<file path="src/rtl/prbs_pkg.sv">
// Shared constants for the PRBS generator: primitive tap masks and the default seed.
package prbs_pkg;

  localparam logic [6:0]  TAPS_PRBS7  = 7'h60;
  localparam logic [8:0]  TAPS_PRBS9  = 9'h110;
  localparam logic [14:0] TAPS_PRBS15 = 15'h6000;
  localparam logic [22:0] TAPS_PRBS23 = 23'h420000;
  localparam logic [30:0] TAPS_PRBS31 = 31'h48000000;

  localparam int unsigned DEFAULT_SEED = 1;

  // Fallback for unlisted widths is x^w + x^(w-1) + 1, which is not always maximal-length.
  function automatic logic [31:0] taps_for_width(input int unsigned w);
    case (w)
      7:       return 32'(TAPS_PRBS7);
      9:       return 32'(TAPS_PRBS9);
      15:      return 32'(TAPS_PRBS15);
      23:      return 32'(TAPS_PRBS23);
      31:      return 32'(TAPS_PRBS31);
      default: return 32'd3 << (w - 2);
    endcase
  endfunction

endpackage

</file>
<file path="src/rtl/prbs_lfsr_gen_hex_to_7seg.sv">
// Hex digit to active-low 7-segment decoder; seg_o bit 0 is segment a, bit 6 is segment g.
module hex_to_7seg (
  input  logic [3:0] hex_i,
  output logic [6:0] seg_o
);

  always_comb begin
    seg_o = 7'h7F;
    case (hex_i)
      4'h0: seg_o = 7'h40;
      4'h1: seg_o = 7'h79;
      4'h2: seg_o = 7'h24;
      4'h3: seg_o = 7'h30;
      4'h4: seg_o = 7'h19;
      4'h5: seg_o = 7'h12;
      4'h6: seg_o = 7'h02;
      4'h7: seg_o = 7'h78;
      4'h8: seg_o = 7'h00;
      4'h9: seg_o = 7'h10;
      4'hA: seg_o = 7'h08;
      4'hB: seg_o = 7'h03;
      4'hC: seg_o = 7'h46;
      4'hD: seg_o = 7'h21;
      4'hE: seg_o = 7'h06;
      4'hF: seg_o = 7'h0E;
      default: seg_o = 7'h7F;
    endcase
  end

endmodule

</file>
<file path="src/rtl/prbs_lfsr_gen.sv">
// Fibonacci LFSR PRBS generator with seed load, single-step, period measurement and lockup flag.
// Optional PRBS_HEX_EN adds registered 7-segment outputs hex0/hex1 for the low byte of prbs.
module prbs_lfsr_gen
  import prbs_pkg::*;
#(
  parameter int unsigned       WIDTH = 7,
  parameter logic [WIDTH-1:0]  TAPS  = WIDTH'(taps_for_width(WIDTH)),
  parameter logic [WIDTH-1:0]  SEED  = WIDTH'(DEFAULT_SEED),
  parameter int unsigned       CNT_W = 16
) (
  input  logic             clk,
  input  logic             rst,
  input  logic             en,
  input  logic             mode,
  input  logic             step,
  input  logic             load,
  input  logic [WIDTH-1:0] seed_in,
  output logic [WIDTH-1:0] prbs,
  output logic             bit_out,
  output logic             period_done,
  output logic [CNT_W-1:0] period_len,
  output logic             lockup
`ifdef PRBS_HEX_EN
  ,
  output logic [6:0]       hex0,
  output logic [6:0]       hex1
`endif
);

  logic [WIDTH-1:0] prbs_q, prbs_d, seed_q, seed_d, next_state;
  logic [CNT_W-1:0] cnt_q, cnt_d, plen_q, plen_d, cnt_inc;
  logic             bit_q, bit_d, done_q, done_d, lock_q, lock_d, step_q;
  logic             fb, step_rise, adv;

  always_comb begin
    fb         = ^(prbs_q & TAPS);
    next_state = {prbs_q[WIDTH-2:0], fb};
    step_rise  = step & ~step_q;
    adv        = en & ~lock_q & (~mode | step_rise);
    cnt_inc    = (&cnt_q) ? cnt_q : cnt_q + CNT_W'(1);

    prbs_d = prbs_q;
    seed_d = seed_q;
    bit_d  = bit_q;
    done_d = 1'b0;
    plen_d = plen_q;
    cnt_d  = cnt_q;
    lock_d = lock_q;

    // A load consumes any coincident step edge: step_q still tracks step, so it is not replayed.
    if (load) begin
      prbs_d = seed_in;
      seed_d = seed_in;
      bit_d  = 1'b0;
      cnt_d  = '0;
      lock_d = (seed_in == '0);
    end else if (adv) begin
      prbs_d = next_state;
      bit_d  = fb;
      cnt_d  = cnt_inc;
      if (next_state == seed_q) begin
        done_d = 1'b1;
        plen_d = cnt_inc;
        cnt_d  = '0;
      end
    end
  end

  always_ff @(posedge clk) begin
    if (rst) begin
      prbs_q <= SEED;
      seed_q <= SEED;
      bit_q  <= 1'b0;
      done_q <= 1'b0;
      plen_q <= '0;
      cnt_q  <= '0;
      lock_q <= (SEED == '0);
      step_q <= 1'b0;
    end else begin
      prbs_q <= prbs_d;
      seed_q <= seed_d;
      bit_q  <= bit_d;
      done_q <= done_d;
      plen_q <= plen_d;
      cnt_q  <= cnt_d;
      lock_q <= lock_d;
      step_q <= step;
    end
  end

  assign prbs        = prbs_q;
  assign bit_out     = bit_q;
  assign period_done = done_q;
  assign period_len  = plen_q;
  assign lockup      = lock_q;

`ifdef PRBS_HEX_EN
  logic [7:0] low8;
  logic [6:0] seg0, seg1, hex0_q, hex1_q;

  generate
    if (WIDTH >= 8) begin : g_wide
      assign low8 = prbs_q[7:0];
    end else begin : g_narrow
      assign low8 = {{(8 - WIDTH){1'b0}}, prbs_q};
    end
  endgenerate

  hex_to_7seg u_hex0 (.hex_i(low8[3:0]), .seg_o(seg0));
  hex_to_7seg u_hex1 (.hex_i(low8[7:4]), .seg_o(seg1));

  always_ff @(posedge clk) begin
    if (rst) begin
      hex0_q <= 7'h40;
      hex1_q <= 7'h40;
    end else begin
      hex0_q <= seg0;
      hex1_q <= seg1;
    end
  end

  assign hex0 = hex0_q;
  assign hex1 = hex1_q;
`endif

endmodule

</file>
<file path="config.mk">
export PLATFORM = ihp-sg13g2
export DESIGN_NAME = prbs_lfsr_gen
export DESIGN_NICKNAME = d
export VERILOG_FILES = /design/src/rtl/prbs_pkg.sv /design/src/rtl/prbs_lfsr_gen_hex_to_7seg.sv /design/src/rtl/prbs_lfsr_gen.sv
export SDC_FILE = /design/constraint.sdc
export NUM_CORES = 1
export LEC_CHECK = 0
export ABC_CLOCK_PERIOD_IN_PS = 1650
export CORE_AREA = 35 35 144 120
export DETAILED_ROUTE_END_ITERATION = 8
export DIE_AREA = 0 0 179 155
export DONT_BUFFER_PORTS = 1
export GPL_TIMING_DRIVEN = 0
export PLACE_DENSITY_LB_ADDON = 0.3
export SETUP_SLACK_MARGIN = 0.05
export SLEW_MARGIN = 40
export SYNTH_ARGS = -nofsm -noshare
export SYNTH_HDL_FRONTEND = slang
export SYNTH_HIERARCHICAL = 1
export SYNTH_SLANG_ARGS = --single-unit
</file>
<file path="constraint.sdc">
create_clock -name clk -period 1.65 [get_ports clk]
set_input_delay 0.165 -clock clk [delete_from_list [all_inputs] [get_ports clk]]
set_output_delay 0.165 -clock clk [all_outputs]
set_load 0.02 [all_outputs]
</file>
==> impl_metrics.csv, run 1 <==
group,metric,value,unit
yosys,synth_mux_area_share,2.09,%
yosys,synth-seq-cells,50,
worst_setup_path,timing_worst_setup_path_type,"flop to flop",
detailed_routing,detail_route.vias_per_cell,6.13,
placement,gp_routability_congestion,0.493,
cts,cts_root_buf,"sg13g2_buf_4",
timing,pins_over_their_fanout_limit,0,
grt,track_usage,5.46,%
cells_and_area,fraction_of_final_layout_cells_with_drive_strength_greater_than_1,11.2,%
detailed_routing,drcViolationCount,0,
floorplan,dieArea,27700,um^2
grt,global_route.overflow_total,0,
cells_and_area,layout.filler_cells,421,
floorplan,initial_core_utilization,60.3,%
pwr,power.density_cell_area,390,nW/um^2
cts,htree_levels,3,
worst_hold_path,holdPathStages,2,
timing,maxSlewViolCount,0,
cells_and_area,final_cells,412,
detailed_routing,wire_per_inst,27.1,um
floorplan,core_area,8650,um^2
floorplan,core.rowCount,21,
cells_and_area,insertedDiodeCount,0,
worst_hold_path,whs_endpoint,"seed_q[2]$_SDFFE_PP0P_",
worst_setup_path,critical_path_cell_by_cell,"and4_1 -> buf_2 -> and2_1 -> buf_4 -> nand4_1 -> and4_1 -> nor3_2",
yosys,synth_area,5220,um^2
run_status,run_status,"finished, final reports clean",
cells_and_area,final_net_count,421,
worst_setup_path,worst_path_most_repeated_cell,"sg13g2_and4_1",
yosys,yosys_most_used_dff,"sg13g2_dfrbpq_1",
yosys,yosys.cell_count.top_type,"sg13g2_dfrbpq_1",
pwr,power_frac_comb,6.5,%
yosys,yosysWarningCount,3,
yosys,synth.yosys.seq_area_share,46.9,%
cts,numClockSinks,50,
yosys,yosysTopAreaCellShare,46.9,%
worst_setup_path,critPathCaptureType,"flop",
detailed_routing,count_of_tritonroute_iterations_in_the_first_routing_pass,4,
yosys,postSynthAreaPerCell,16.2,um^2
grt,grt_pass1_vias,2509,
detailed_routing,drtIter0Drc,178,
worst_setup_path,master_of_the_slowest_instance_on_the_critical_path,"sg13g2_nand4_1",
pwr,clkPwrFrac,20.8,%
pwr,netSwitchingPower,396,uW
worst_hold_path,hp-class,"input port to flop",
yosys,netlist_top_cells_area,"sg13g2_dfrbpq_1, sg13g2_a21oi_1, sg13g2_nand2_1",
timing,rsz_0062_raised_after_global_routing,"false",
yosys,netlist-cell-type-count,32,
timing,period_share,90.7,%
yosys,synth_compound_area_share,14.0,%
yosys,synth_xor_area_share,4.45,%
grt,wire_length_of_the_first_global_routing_pass,17100,um
detailed_routing,num_vias,2525,
placement,placement.cell_area,5700,um^2
yosys,synth.largest_area_cell,"sg13g2_dfrbpq_1",
cells_and_area,layout.core_utilization,68.9,%
cts,clock_tree_from_tritoncts,"built",
job,drv_cap,0,
worst_setup_path,crit_path_max_fanout,8,
yosys,syn_inst,323,
pwr,fraction_of_power_consumed_by_sequential_logic,72.7,%
floorplan,number_of_well_tap_cells_placed,0,
pwr,leakage,192,nW
timing,finalHoldViolations,0,
cts,max-clock-path-buffers,2,
placement,detailedPlacementHpwl,8970,um
floorplan,die_height,155,um
pwr,vdd_ir_drop_max,3.34,mV
placement,number_of_placed_instances_with_taps_included,390,
yosys,synth_simple_gate_area_share,25.8,%
worst_setup_path,critical_path_arrival,1.60,ns
worst_setup_path,reg2reg_slack,0.15,ns
timing,final.min_clock_period,1.50,ns
worst_setup_path,startpoint_type,"flop",
pwr,sw_share,17.0,%
worst_setup_path,worst-endpoint-required,1.75,ns
grt,antenna_found_initial,0,
timing,worst_slew_margin_rel,86.4,%
cells_and_area,areaGrowthSynthToFinish,14.3,%
yosys,combinational_family_with_the_most_area_after_synthesis,"simple AND/OR/NAND/NOR gates",
cells_and_area,fin_area,5960,um^2
worst_setup_path,max_stage_delay,0.32,ns
timing,setup_violations,0,
cts,cts.reportedPaths.clkPinSlew,0.05,ns
worst_setup_path,worst_r2r_path_depth,7,
timing,clock_skew,0.00823,ns
cts,cts_made_buffers,9,
timing,fin_hold_ws,0.0603,ns
timing,worst-slew-pin-transition,0.341,ns
detailed_routing,remaining_antenna_violation_count_after_routing,0,
worst_hold_path,holdCritStartpoint,"seed_in[2]",
floorplan,fp.dieW,179,um
worst_setup_path,r2r-start,"cnt_q[4]$_SDFFE_PP0P_",
detailed_routing,route.final.wire_length,11100,um
floorplan,design.portCount,39,
yosys,synth_common_cells,"sg13g2_dfrbpq_1, sg13g2_a21oi_1, sg13g2_nand2_1",
placement,io_port_bufs,0,
cts,worstSkewPairLatency,0.24,ns
worst_setup_path,worstReg2RegEnd,"period_len[0]$_SDFFE_PP0P_",
pwr,internal_power,1.93,mW
grt,grt_start_max_net_pins,9,
timing,max_clock_freq,0.668,GHz
## logic make-up (layout without fill, tap and decap cells)
logic type / count (synthesis) / in the layout
AOI/OAI and AO/OA: 75 / 75
xor gates and xnor gates: 16 / 16
buffers and inverters: 41 / 81
DFF: 50 / 50
muxes: 6 / 6
other: 1 / 50
and+or+nand+nor: 134 / 134
## stage by stage
step	power (mW)	TNS (ns)	setup WS, ns
after floorplan	1.80	0	0.439
after global placement	1.84	0	0.127
after detailed placement	1.85	-1.66	-0.123
after CTS	2.33	0	0.0660
after global routing	2.40	0	0.0498
final	2.32	0	0.153
## area by class of cell
cell class / instances / area, um^2 / share of cell area, %
Sequential cell: 50 / 2460 / 41.2
Multi-Input combinational cell: 231 / 2430 / 40.8
Tie cell: 50 / 363 / 6.09
Buffer: 27 / 269 / 4.50
Timing Repair Buffer: 25 / 200 / 3.35
Clock buffer: 9 / 131 / 2.19
Inverter: 14 / 76.2 / 1.28
Clock inverter: 6 / 32.7 / 0.548
## cells in the final DEF (no fill, tap or decap)
master / count
sg13g2_tiehi: 50
sg13g2_dfrbpq_1: 45
sg13g2_a21oi_1: 36
sg13g2_buf_1: 34
sg13g2_nand2_1: 30
sg13g2_nor2_1: 23
sg13g2_inv_1: 20
sg13g2_o21ai_1: 20
sg13g2_nor3_1: 18
sg13g2_buf_4: 13
sg13g2_a22oi_1: 13
sg13g2_buf_2: 11
sg13g2_nand4_1: 11
sg13g2_nor4_2: 10
sg13g2_xnor2_1: 9
sg13g2_and3_1: 9
sg13g2_nand3_1: 9
sg13g2_nor4_1: 8
sg13g2_xor2_1: 7
sg13g2_mux2_1: 6
sg13g2_dfrbpq_2: 5
sg13g2_a221oi_1: 4
sg13g2_and4_1: 3
sg13g2_nand2b_1: 2
sg13g2_buf_8: 2
sg13g2_nand2_2: 2
sg13g2_and2_1: 2
sg13g2_or2_1: 2
sg13g2_nor3_2: 2
sg13g2_a21oi_2: 1
sg13g2_a21o_1: 1
sg13g2_nand3b_1: 1
sg13g2_nor2b_1: 1
sg13g2_or4_1: 1
sg13g2_dlygate4sd3_1: 1
## power groups by stage
stage	combinational [mW]	sequential, mW	clock, mW
after floorplan	0.102	1.70	0
after global placement	0.127	1.71	0
after detailed placement	0.139	1.71	0
after CTS	0.143	1.69	0.499
after global routing	0.166	1.69	0.545
final	0.152	1.69	0.482
## registers in the layout (all words and copies together) (netlist names)
| name | cells |
|---|---|
| cnt_q | 16 |
| period_len | 16 |
| prbs | 7 |
| seed_q | 7 |
| bit_out | 1 |
| lockup | 1 |
| period_done | 1 |
| step_q | 1 |
## routing by layer
layer   up-vias  wire length (um)  track usage (%)
Metal1     1316                 -                -
Metal2     1134              5500             12.7
Metal3       70              5260             9.48
Metal4        5               340                0
Metal5        -                38                0
## worst max path at each step
stage | slack, ns | to | from | depth (start not counted)
final | 0.15 | period_len[0]$_SDFFE_PP0P_ | cnt_q[4]$_SDFFE_PP0P_ | 7
after global routing | 0.05 | cnt_q[4]$_SDFFE_PP0P_ | prbs[5]$_SDFFE_PP0P_ | 8
after CTS | 0.07 | period_len[3]$_SDFFE_PP0P_ | prbs[0]$_SDFFE_PP1P_ | 8
after detailed placement | -0.12 | cnt_q[5]$_SDFFE_PP0P_ | lockup$_SDFFE_PP0P_ | 8
after global placement | 0.13 | period_len[2]$_SDFFE_PP0P_ | prbs[5]$_SDFFE_PP0P_ | 6
after floorplan | 0.44 | period_len[2]$_SDFFE_PP0P_ | prbs[5]$_SDFFE_PP0P_ | 6
## timing repair
action | 4_1_cts | 5_1_grt
hold buffers | 0 | 1
endpoints found under the hold margin | 0 | 1
resized for setup | 3 | 9
setup buffers | 3 | 3
pin swaps | 4 | 6
endpoints found under the setup margin | 18 | 20
## critical path: cells and delay by family, from the launching register on
kind | cells | cell delay (ns)
AND/OR/NAND/NOR | 5 | 0.89
flip-flops | 1 | 0.25
buffers and inverters | 2 | 0.23
(Power assumes the default switching activity.)
==> inputs of run 2 (changes only) <==
--- a/config.mk
+++ b/config.mk
@@ -6,11 +6,12 @@
 export NUM_CORES = 1
 export LEC_CHECK = 0
 export ABC_CLOCK_PERIOD_IN_PS = 1650
-export CORE_AREA = 35 35 144 120
+export CORE_AREA = 35 35 149 124
 export DETAILED_ROUTE_END_ITERATION = 8
-export DIE_AREA = 0 0 179 155
+export DIE_AREA = 0 0 184 159
 export DONT_BUFFER_PORTS = 1
 export GPL_TIMING_DRIVEN = 0
+export HOLD_SLACK_MARGIN = 0.15
 export PLACE_DENSITY_LB_ADDON = 0.3
 export SETUP_SLACK_MARGIN = 0.05
 export SLEW_MARGIN = 40
==> impl_metrics.csv, run 2 (same netlist as run 1, synthesis figures left out) <==
group,metric,value,unit
placement,detailedPlacementHpwl,9190,um
timing,post-route-worst-setup-slack,0.117,ns
worst_setup_path,worst_path_dominant_cell_family,"buffers and inverters",
worst_hold_path,hp-class,"input port to flop",
cells_and_area,layout.filler_cells,483,
run_status,run_status,"finished, final reports clean",
grt,grt_start_max_net_pins,9,
placement,gp_routability_congestion,0.485,
floorplan,core_area,9460,um^2
cells_and_area,mostFrequentLayoutCell,"sg13g2_tiehi",
cts,clock_tree_from_tritoncts,"built",
worst_setup_path,critical_path_arrival,1.63,ns
grt,global_route.overflow_total,0,
timing,max_clock_freq,0.652,GHz
timing,worst_slew_margin_rel,88.4,%
grt,grt_pass1_vias,2633,
cells_and_area,most-common-layout-cells,"sg13g2_tiehi, sg13g2_dfrbpq_1, sg13g2_buf_1, sg13g2_a21oi_1, sg13g2_nand2_1",
worst_setup_path,crit_path_max_fanout,8,
timing,clock_skew,0.0105,ns
pwr,netSwitchingPower,401,uW
pwr,fraction_of_power_consumed_by_sequential_logic,72.3,%
cells_and_area,areaGrowthSynthToFinish,16.7,%
cts,max-clock-path-buffers,2,
cells_and_area,final_net_count,431,
worst_setup_path,critical_path_cell_by_cell,"xnor2_1 -> xnor2_1 -> buf_1 -> and4_1 -> buf_8 -> buf_8 -> buf_2 -> a21oi_1 -> nor3_1",
worst_setup_path,critPathCaptureType,"flop",
pwr,power_frac_comb,7.0,%
worst_setup_path,worst-endpoint-required,1.75,ns
grt,grt.metal3_usage,9.17,%
pwr,clkPwrFrac,20.7,%
cts,cts_root_buf,"sg13g2_buf_4",
cts,worstSkewPairLatency,0.24,ns
job,drv_cap,0,
worst_setup_path,master_of_the_slowest_instance_on_the_critical_path,"sg13g2_dfrbpq_2",
timing,timing.setup.tns,0,ns
timing,period_share,92.9,%
grt,track_usage,5.34,%
detailed_routing,route.final.wire_length,11800,um
detailed_routing,remaining_antenna_violation_count_after_routing,0,
grt,grt_most_used_layer,"Metal2",
cts,cts.reportedPaths.clkPinSlew,0.05,ns
grt,groute.layer.metal4.usage,0,%
grt,antenna_found_initial,0,
cts,numClockSinks,50,
detailed_routing,drtIter0Drc,175,
pwr,sw_share,17.2,%
cts,cts_made_buffers,9,
cts,htree_levels,3,
cells_and_area,insertedDiodeCount,0,
timing,finalHoldViolations,0,
detailed_routing,wire_per_inst,28.0,um
floorplan,initial_core_utilization,55.2,%
timing,maxSlewViolCount,0,
placement,io_port_bufs,0,
detailed_routing,count_of_tritonroute_iterations_in_the_first_routing_pass,4,
grt,use_metal2,12.5,%
floorplan,die_height,159,um
floorplan,dieArea,29300,um^2
worst_setup_path,timing_worst_setup_path_type,"flop to flop",
floorplan,fp.dieW,184,um
floorplan,design.portCount,39,
pwr,power.density_cell_area,384,nW/um^2
detailed_routing,num_vias,2632,
timing,final.min_clock_period,1.53,ns
cells_and_area,fraction_of_final_layout_cells_with_drive_strength_greater_than_1,10.7,%
worst_setup_path,startpoint_type,"flop",
floorplan,number_of_well_tap_cells_placed,0,
detailed_routing,detail_route.vias_per_cell,6.24,
timing,pins_over_their_fanout_limit,0,
floorplan,core.rowCount,22,
timing,worst-slew-pin-transition,0.292,ns
pwr,internal_power,1.94,mW
placement,place_ws,-0.111,ns
timing,setup_violations,0,
pwr,leakage,237,nW
detailed_routing,drcViolationCount,0,
worst_setup_path,max_stage_delay,0.27,ns
grt,wire_length_of_the_first_global_routing_pass,18000,um
worst_setup_path,timing.critical_path.buf_inv,4,
timing,rsz_0062_raised_after_global_routing,"false",
pwr,vdd_ir_drop_max,5.22,mV
## run 2: cell count changes in the layout (fill, tap and decap cells not counted)
cell                  change
sg13g2_dfrbpq_2           -1
sg13g2_nor4_2             -1
sg13g2_buf_2              +1
sg13g2_nor4_1             +1
sg13g2_dlygate4sd3_1      +7
sg13g2_dfrbpq_1           +1
sg13g2_buf_1              +2
## run 2: timing repair
item                                    CTS  global route
endpoints found under the setup margin   18            20
setup buffers                             5             4
endpoints found under the hold margin    16             0
pin swaps                                 5             6
hold buffers                              8             0
resized for setup                         2             9
## run 2: worst register-to-register path, stage delays in order, from the launching register on
cell and delay [ns]:
sg13g2_dfrbpq_2 0.27, sg13g2_xnor2_1 0.15, sg13g2_xnor2_1 0.18, sg13g2_buf_1 0.12, sg13g2_and4_1 0.18, sg13g2_buf_8 0.09, sg13g2_buf_8 0.07, sg13g2_buf_2 0.11
sg13g2_a21oi_1 0.09, sg13g2_nor3_1 0.13
## run 2: area by class of cell
type	instances	area, um^2	share of cell area [%]
clock buffers	9	131	2.15
plain buffers	27	269	4.41
tie cells	50	363	5.96
flip-flops and latches	50	2460	40.4
multi-input cells	231	2420	39.8
inverters	14	76.2	1.25
repair buffers	35	337	5.54
clock inverters	6	32.7	0.537
## run 2: worst paths after layout
path | startpoint | endpoint | slack [ns] | cells past startpoint
setup / recovery | prbs[5]$_SDFFE_PP0P_ | period_len[5]$_SDFFE_PP0P_ | 0.12 | 9
hold / removal | rst | period_len[15]$_SDFFE_PP0P_ | 0.17 | 2
setup reg to reg | prbs[5]$_SDFFE_PP0P_ | period_len[5]$_SDFFE_PP0P_ | 0.12 | 9
hold reg to reg | seed_q[3]$_SDFFE_PP0P_ | seed_q[3]$_SDFFE_PP0P_ | 0.32 | 2
## run 2: through the flow
step | total power, mW | util, % | instances | hold WS, ns | cell area [um^2]
2_1_floorplan | 1.80 | - | 372 | 0.255 | 5570
6_report | 2.34 | 64.3 | 422 | 0.174 | 6090
5_1_grt | 2.41 | 64.3 | 422 | 0.162 | 6090
3_5_place_dp | 1.85 | 60.3 | 390 | 0.275 | 5700
4_1_cts | 2.34 | 63.9 | 418 | 0.155 | 6040
3_3_place_gp | 1.84 | 58.9 | 372 | 0.264 | 5570
## run 2: power by group through the flow
stage               logic, mW  registers (mW)  clock network (mW)
CTS                     0.155            1.69               0.497
detailed placement      0.139            1.71                   0
finish                  0.164            1.69               0.484
global route            0.180            1.69               0.539
global placement        0.127            1.71                   0
floorplan               0.102            1.70                   0
## run 2: per-layer routing
layer,vias to the layer above,wire [um]
Metal1,1343,-
Metal2,1192,5990
Metal5,-,0
Metal4,0,416
Metal3,97,5410
